File: src/rtl/irq_ctrl.sv
// Priority interrupt controller: edge capture into PENDING, ENABLE masking, req/ack/eoi handshake.
// Define IRQ_CTRL_SYNC_EN to add a two-flop synchronizer on every src bit (latency 2 -> 4 cycles).
module irq_ctrl #(
  parameter int NUM_SRC = 8,
  localparam int ID_W = (NUM_SRC > 1) ? $clog2(NUM_SRC) : 1
) (
  input  logic               clk,
  input  logic               rst,
  input  logic [NUM_SRC-1:0] src,
  output logic               irq_req,
  output logic [ID_W-1:0]    irq_id,
  input  logic               irq_ack,
  input  logic               eoi,
  output logic               in_service,
  input  logic               reg_we,
  input  logic [1:0]         reg_addr,
  input  logic [31:0]        reg_wdata,
  output logic [31:0]        reg_rdata
);

  typedef enum logic [1:0] {IDLE, REQ, SERVICE} state_t;

  state_t             state_q, state_d;
  logic [ID_W-1:0]    id_q, id_d;
  logic [NUM_SRC-1:0] src_s, src_q;
  logic [NUM_SRC-1:0] pending_q, pending_d;
  logic [NUM_SRC-1:0] enable_q, enable_d;
  logic [NUM_SRC-1:0] edge_v, elig, clr;
  logic [ID_W-1:0]    cand;

`ifdef IRQ_CTRL_SYNC_EN
  logic [NUM_SRC-1:0] sync1_q, sync2_q;
  always_ff @(posedge clk or posedge rst) begin
    if (rst) begin
      sync1_q <= '0;
      sync2_q <= '0;
    end else begin
      sync1_q <= src;
      sync2_q <= sync1_q;
    end
  end
  assign src_s = sync2_q;
`else
  assign src_s = src;
`endif

  generate
    if (NUM_SRC < 32) begin : g_unused
      logic unused_wdata;
      assign unused_wdata = ^reg_wdata[31:NUM_SRC];
    end
  endgenerate

  always_comb begin
    edge_v   = src_s & ~src_q;
    elig     = pending_q & enable_q;
    cand     = '0;
    // Descending scan so the lowest set index is the one that sticks.
    for (int i = NUM_SRC - 1; i >= 0; i--) begin
      if (elig[i]) cand = ID_W'(i);
    end
    enable_d = enable_q;
    clr      = '0;
    state_d  = state_q;
    id_d     = id_q;
    if (reg_we && reg_addr == 2'd0) enable_d = reg_wdata[NUM_SRC-1:0];
    if (reg_we && reg_addr == 2'd1) clr = reg_wdata[NUM_SRC-1:0];
    case (state_q)
      IDLE: begin
        if (|elig) begin
          id_d    = cand;
          state_d = REQ;
        end
      end
      REQ: begin
        // Ack beats withdrawal when both happen in the same cycle.
        if (irq_ack) begin
          clr[id_q] = 1'b1;
          state_d   = SERVICE;
        end else if (!elig[id_q]) begin
          state_d = IDLE;
        end
      end
      SERVICE: begin
        if (eoi) state_d = IDLE;
      end
      default: state_d = IDLE;
    endcase
    // A new edge overrides any clear of the same bit.
    pending_d = (pending_q & ~clr) | edge_v;
  end

  always_ff @(posedge clk or posedge rst) begin
    if (rst) begin
      state_q   <= IDLE;
      id_q      <= '0;
      src_q     <= '0;
      pending_q <= '0;
      enable_q  <= '0;
    end else begin
      state_q   <= state_d;
      id_q      <= id_d;
      src_q     <= src_s;
      pending_q <= pending_d;
      enable_q  <= enable_d;
    end
  end

  assign irq_req    = (state_q == REQ);
  assign in_service = (state_q == SERVICE);
  assign irq_id     = id_q;

  always_comb begin
    reg_rdata = '0;
    case (reg_addr)
      2'd0: reg_rdata[NUM_SRC-1:0] = enable_q;
      2'd1: reg_rdata[NUM_SRC-1:0] = pending_q;
      2'd2: begin
        reg_rdata[31]       = in_service;
        reg_rdata[30]       = irq_req;
        reg_rdata[ID_W-1:0] = id_q;
      end
      default: reg_rdata = '0;
    endcase
  end

endmodule

File: config.mk
export PLATFORM = asap7
export DESIGN_NAME = irq_ctrl
export DESIGN_NICKNAME = d
export VERILOG_FILES = /design/src/rtl/irq_ctrl.sv
export SDC_FILE = /design/constraint.sdc
export NUM_CORES = 1
export LEC_CHECK = 0
export ABC_CLOCK_PERIOD_IN_PS = 200
export BUFFER_PORTS_ARGS = -buffer_cell BUFx2_ASAP7_75t_R
export CAP_MARGIN = 25
export CORE_MARGIN = 2
export CORE_UTILIZATION = 50
export CORNER = BC
export DETAILED_ROUTE_END_ITERATION = 10
export PLACE_DENSITY = 0.85
export SETUP_SLACK_MARGIN = 2.0
export SLEW_MARGIN = 20
export SYNTH_ARGS = -nofsm -noshare
export SYNTH_HDL_FRONTEND = slang
export SYNTH_SLANG_ARGS = --single-unit
File: constraint.sdc
# times in ps, capacitances in fF
create_clock -name clk -period 200 [get_ports clk]
set_input_delay 30 -clock clk [delete_from_list [all_inputs] [get_ports clk]]
set_output_delay 30 -clock clk [all_outputs]
set_load 10 [all_outputs]
==> flow_summary.yaml, run 1 <==
outcome:
  outcome: "finished, final reports clean"
setup_path:
  crit_fanout: 10
  endpoint_kind: "output port"
  cp.arrival_ps: 162
  startpoint_type: "flip-flop"
  critPathMaxStageDelay_ps: 52
  cp_cell_sequence: "INVx2 -> NAND2x2 -> NOR2x1 -> BUFx2"
  critPathSlowestCell: "DFFASRHQNx1"
  path_class: "flip-flop to output port"
  crit_required_ps: 170
clock_network:
  worstSkewPairLatency_ps: 36
  clk_path_buf_depth: 2
  clockRootBuffer: "BUFx2"
  cts_sinks: 29
  cts_inserted_buffers: 5
  clk_pin_slew_worst_paths_ps: 20
  cts_max_level: 2
  cts_tree: "done"
finish:
  fin_area_um2: 31.9
  final_layout_size_suffix_gt1_share_pct: 36.6
  antenna_cells: 0
  regArea_um2: 11.0
  multiInputGateArea_um2: 11.8
  syn_to_final_growth_pct: 20.5
  fin_nets: 315
  nFillCells: 283
placement:
  place_congestion: 0.530
  post-place-ws_ps: 30.8
  placed_cell_area_um2: 30.4
  place.port_buffers: 37
  dp_hpwl_um: 446
power:
  ir_drop_uv: 6810
  powerDensity_mw_per_mm2: 32300
  leakage_uw: 0.0149
  total_power_uw: 1030
die:
  die_h_um: 11.3
  start_util_pct: 52.5
  die_area_um2: 127
  io-pin-count: 84
  coreArea_um2: 50.4
  row_count: 26
  die_x_um: 11.3
detailed_routing:
  wl_m4_um: 75
  dr_wl_m3_um: 239
  wl_per_cell_um: 1.73
  ant_nets: 0
  dr.max_layer_used: "M5"
  vias: 1915
  dr.pass1.iters: 2
  drc: 0
  drtIter0Drc: 27
  routed_via_density: 5.98
  wirelength_um: 555
  wl_m2_um: 198
sta:
  period_share_pct: 96.0
  tns_ps: 0
  period_needed_ps: 192
  slew_headroom_pct: 76.0
  fin_ws_ps: 7.91
  finalHoldViolations: 0
  fin_worst_skew_ps: 2.96
  worstMarginPinSlew_ps: 76.8
  final_max_slew_viol_count: 0
  rsz0062_at_grt: "no"
  max_freq_ghz: 5.21
  setup_viol: 0
synth:
  synth_area_leaders: "DFFASRHQNx1 42%, NAND2x1 8.6%, BUFx2 6.3%, OA211x2 3.5%, OA21x2 3.5%"
  synth.avg_cell_area_um2: 0.139
  synth_top_area_share_pct: 41.5
  ys_ff_latch: 29
  synth.cell_area_um2: 26.5
  synth-seq-area-share_pct: 41.5
  ys.warnings.count: 1
  yosys.area.top_type: "DFFASRHQNx1"
  synthDistinctLibCells: 31
  synthCells: 191
global_route:
  grt_use_total_pct: 5.34
  grt_pass1_vias: 1732
  overflow: 0
  grt_max_degree: 30
  grt_pass1_wl_um: 852
worst_hold_path:
  hold_path.class: "input pin to flip-flop"
flow_run:
  max_cap_viol_count: 0
==> cells by family after synthesis <==
logic type             synth area share, %
AOI/OAI and AO/OA                     23.2
buffers and inverters                 13.8
DFF                                   41.5
other                                0.331
and+or+nand+nor                       21.1
==> per-layer routing <==
layer | vias up | track usage, %
M1 | 738 | -
M2 | 992 | 11.3
M3 | 152 | 9.53
M4 | 33 | 2.85
M5 | 0 | 2.70
M6 | 0 | 0
M7 | - | 0
==> layout make-up <==
class / instances / share of cell area, %
Tie cell: 51 / 6.99
Clock buffer: 7 / 1.92
Inverter: 17 / 2.74
Sequential cell: 29 / 34.5
Tap cell: 52 / 4.75
Timing Repair Buffer: 51 / 12.2
Multi-Input combinational cell: 113 / 36.9
==> cell usage in the layout (no fill, tap or decap) <==
master and n:
AND2x2 5, AND3x1 3, AND4x1 1, AO21x1 8, AO22x1 4, AO31x2 2, AO32x1 5, AOI21x1 3
AOI22x1 2, BUFx2 49, BUFx3 7, BUFx6f 1, BUFx8 1, DFFASRHQNx1 29, INVx1 12, INVx2 2
INVx3 2, INVx4 1, NAND2x1 25, NAND2x2 1, NOR2x1 7, OA211x2 8, OA21x2 9, OA22x2 4
OAI21x1 3, OAI22x1 3, OR2x2 6, OR3x1 5, OR4x1 8, OR5x1 1, TIEHIx1 29, TIELOx1 22
==> registers in the layout (all words and copies together) (netlist names) <==
register   cells
src_q          8
pending_q      8
enable_q       8
state_q        2
irq_id         3
==> synthesized netlist by cell type, drive strengths merged <==
| master | instances |
|---|---|
| NOR2 | 7 |
| OAI22 | 3 |
| AO31 | 2 |
| AO32 | 5 |
| AO22 | 4 |
| OR4 | 8 |
| TIEHI | 1 |
| AOI21 | 3 |
| AO21 | 8 |
| AND4 | 1 |
| BUF | 30 |
| OA211 | 8 |
| AND2 | 5 |
| TIELO | 1 |
| OR2 | 6 |
| INV | 17 |
| NAND2 | 26 |
| OA21 | 9 |
| AND3 | 3 |
| AOI22 | 2 |
| OA22 | 4 |
| DFFASRHQN | 29 |
| OAI21 | 3 |
| OR3 | 5 |
| OR5 | 1 |
==> report_power, final <==
group	switching, uW	internal (uW)	total (uW)
Clock	69.5	62.3	132
Combinational	333	217	551
Sequential	83.7	264	348
==> worst max-delay path: cells and delay by family, from the launching register on <==
family / cells / cell delay [ps]
AND/OR/NAND/NOR: 2 / 32
flip-flops: 1 / 52
buffers and inverters: 2 / 40
==> timing repair <==
action	in CTS	in global routing
resized for setup	1	2
endpoints found under the hold margin	8	0
hold buffers	8	0
setup buffers	1	1
endpoints found under the setup margin	3	4
==> path summary, 6_finish.rpt <==
| kind | cells after the start | end | startpoint | slack [ps] |
|---|---|---|---|---|
| min in group asynchronous | 3 | pending_q[0] | rst | 14 |
| max in group asynchronous | 3 | irq_id[0] | rst | 166 |
| worst max register to register | 4 | state_q[0] | irq_id[0] | 35 |
| worst min register to register | 1 | pending_q[6] | src_q[6] | 37 |
| worst min-delay path | 2 | src_q[7] | src[7] | 3 |
| worst max-delay path | 4 | reg_rdata[30] | state_q[0] | 8 |
==> through the flow <==
stage,util [%],std cells,hold WS (ps)
2_1_floorplan,-,240,20.0
3_3_place_gp,60.4,303,31.9
3_5_place_dp,60.4,303,31.9
4_1_cts,63.0,319,2.56
5_1_grt,63.3,320,0.824
6_report,63.3,320,3.39
No activity file was read; power rests on OpenSTA's default activity.
==> run 2: changes to the inputs <==
BUFFER_PORTS_ARGS = default   (was -buffer_cell BUFx2_ASAP7_75t_R)
CORE_UTILIZATION = 55   (was 50)
DONT_BUFFER_PORTS = 1   (was default)
PLACE_DENSITY = 0.76   (was 0.85)
==> run 2 against run 1 <==
  * Sequential share of layout area increased by 0.13 points
  * Combinational power up 1%
  * Fmax down 0.63%
  * Critical path type unchanged
  * Critical endpoint is now reg_rdata[0]
  * Largest cell class unchanged
==> flow_summary.yaml, run 2 (synthesis results as in run 1) <==
outcome:
  outcome: "finished, final reports clean"
clock_network:
  cts_sinks: 29
  clk_pin_slew_worst_paths_ps: 21
  cts_tree: "done"
  worstSkewPairLatency_ps: 37
  clk_path_buf_depth: 2
  cts_inserted_buffers: 5
  cts_max_level: 2
  clockRootBuffer: "BUFx2"
sta:
  worstMarginPinSlew_ps: 112
  period_needed_ps: 193
  finalHoldViolations: 0
  period_share_pct: 96.7
  final_max_slew_viol_count: 0
  tns_ps: 0
  max_freq_ghz: 5.17
  setup_viol: 0
  fin_worst_skew_ps: 3.17
  slew_headroom_pct: 65.1
  rsz0062_at_grt: "no"
die:
  start_util_pct: 57.2
  coreArea_um2: 46.3
  die_x_um: 10.9
  row_count: 25
  io-pin-count: 84
  die_h_um: 10.9
  die_area_um2: 120
detailed_routing:
  vias: 1931
  routed_via_density: 6.17
  wirelength_um: 591
  ant_nets: 0
  wl_m4_um: 73
  wl_per_cell_um: 1.89
  dr.pass1.iters: 4
  dr_wl_m3_um: 272
  drtIter0Drc: 39
  drc: 0
  wl_m2_um: 212
power:
  powerDensity_mw_per_mm2: 34400
  leakage_uw: 0.0150
  total_power_uw: 1090
  ir_drop_uv: 5760
worst_hold_path:
  hold_path.class: "input pin to flip-flop"
placement:
  dp_cells: 272
  place.port_buffers: 0
  place_congestion: 0.510
  dp_hpwl_um: 452
setup_path:
  crit_required_ps: 170
  path_class: "flip-flop to output port"
  cp.arrival_ps: 163
  startpoint_type: "flip-flop"
  endpoint_kind: "output port"
  crit_fanout: 4
finish:
  final_common_cell: "BUFx2"
  post-route-util_pct: 68.7
  final_layout_size_suffix_gt1_share_pct: 35.4
  syn_to_final_growth_pct: 20.1
  layoutNonFillerInstCount: 313
  antenna_cells: 0
  mostFrequentLayoutCells: "35 x BUFx2, 29 x DFFASRHQNx1, 29 x TIEHIx1"
  top_regs: "enable_q: 8 flops, pending_q: 8 flops, src_q: 8 flops"
  fin_nets: 309
global_route:
  grt_pass1_vias: 1839
  grt_max_degree: 17
  overflow: 0
  grt_pass1_wl_um: 917
  grt_use_total_pct: 5.90
flow_run:
  max_cap_viol_count: 0
-- run 2: cell types whose count changed in the layout (fill, tap and decap cells not counted), sizes merged --
cell / before / now
BUF: 58 / 53
-- run 2: area by class of cell --
class	instances	area [um2]
Fill cell	275	14.5
Clock buffer	8	0.948
Timing Repair Buffer	45	3.50
Inverter	17	0.875
Sequential cell	29	11.0
Multi-Input combinational cell	113	11.8
Tie cell	51	2.23
Tap cell	50	1.46
-- run 2: what timing repair did --
action | in CTS | in global routing
endpoints found under the hold margin | 31 | 3
setup buffers | 1 | 2
hold buffers | 27 | 3
setup endpoints to repair | 3 | 3
gates resized for setup | 1 | 0
-- run 2: per-stage QoR --
step | worst slack [ps] | instance area (um2) | hold slack (ps)
2_1_floorplan | 29.4 | 28.6 | 20.0
3_3_place_gp | 37.8 | 28.3 | 20.1
3_5_place_dp | 36.5 | 28.3 | 20.1
4_1_cts | 5.44 | 31.4 | 0.648
5_1_grt | 2.18 | 31.8 | 0.209
6_report | 6.69 | 31.8 | 1.66
-- run 2: worst paths after layout --
check                             startpoint           end  slack (ps)  cells past startpoint
max in group asynchronous                rst  pending_q[7]         131                      3
worst min-delay path            reg_wdata[5]  pending_q[5]           2                      2
worst min register to register      src_q[4]  pending_q[4]          37                      1
worst max register to register     irq_id[0]    state_q[0]          30                      4
min in group asynchronous                rst      src_q[2]          10                      2
worst max-delay path            pending_q[0]  reg_rdata[0]           7                      4
-- run 2: critical path, cell delays in order, from the launching register on --
cell and delay (ps):
DFFASRHQNx1 53, AND2x2 21, AO21x1 17, OAI22x1 10
BUFx3 24
-- run 2: routing by layer --
layer  vias up  GRT usage (%)  part of all wire (%)
M3         128           11.1                    46
M2        1043           12.1                    36
M5           0           2.51                   5.4
M4          33           3.23                    12
M1         727              -                     -
M6           0              0                     0
M7           -              0                     0
-- run 2: power breakdown --
part           switching [uW]  internal, uW  total, uW
Sequential               85.2           264        349
Clock                    76.4           112        188
Combinational             333           225        558
Total                     495           600       1090
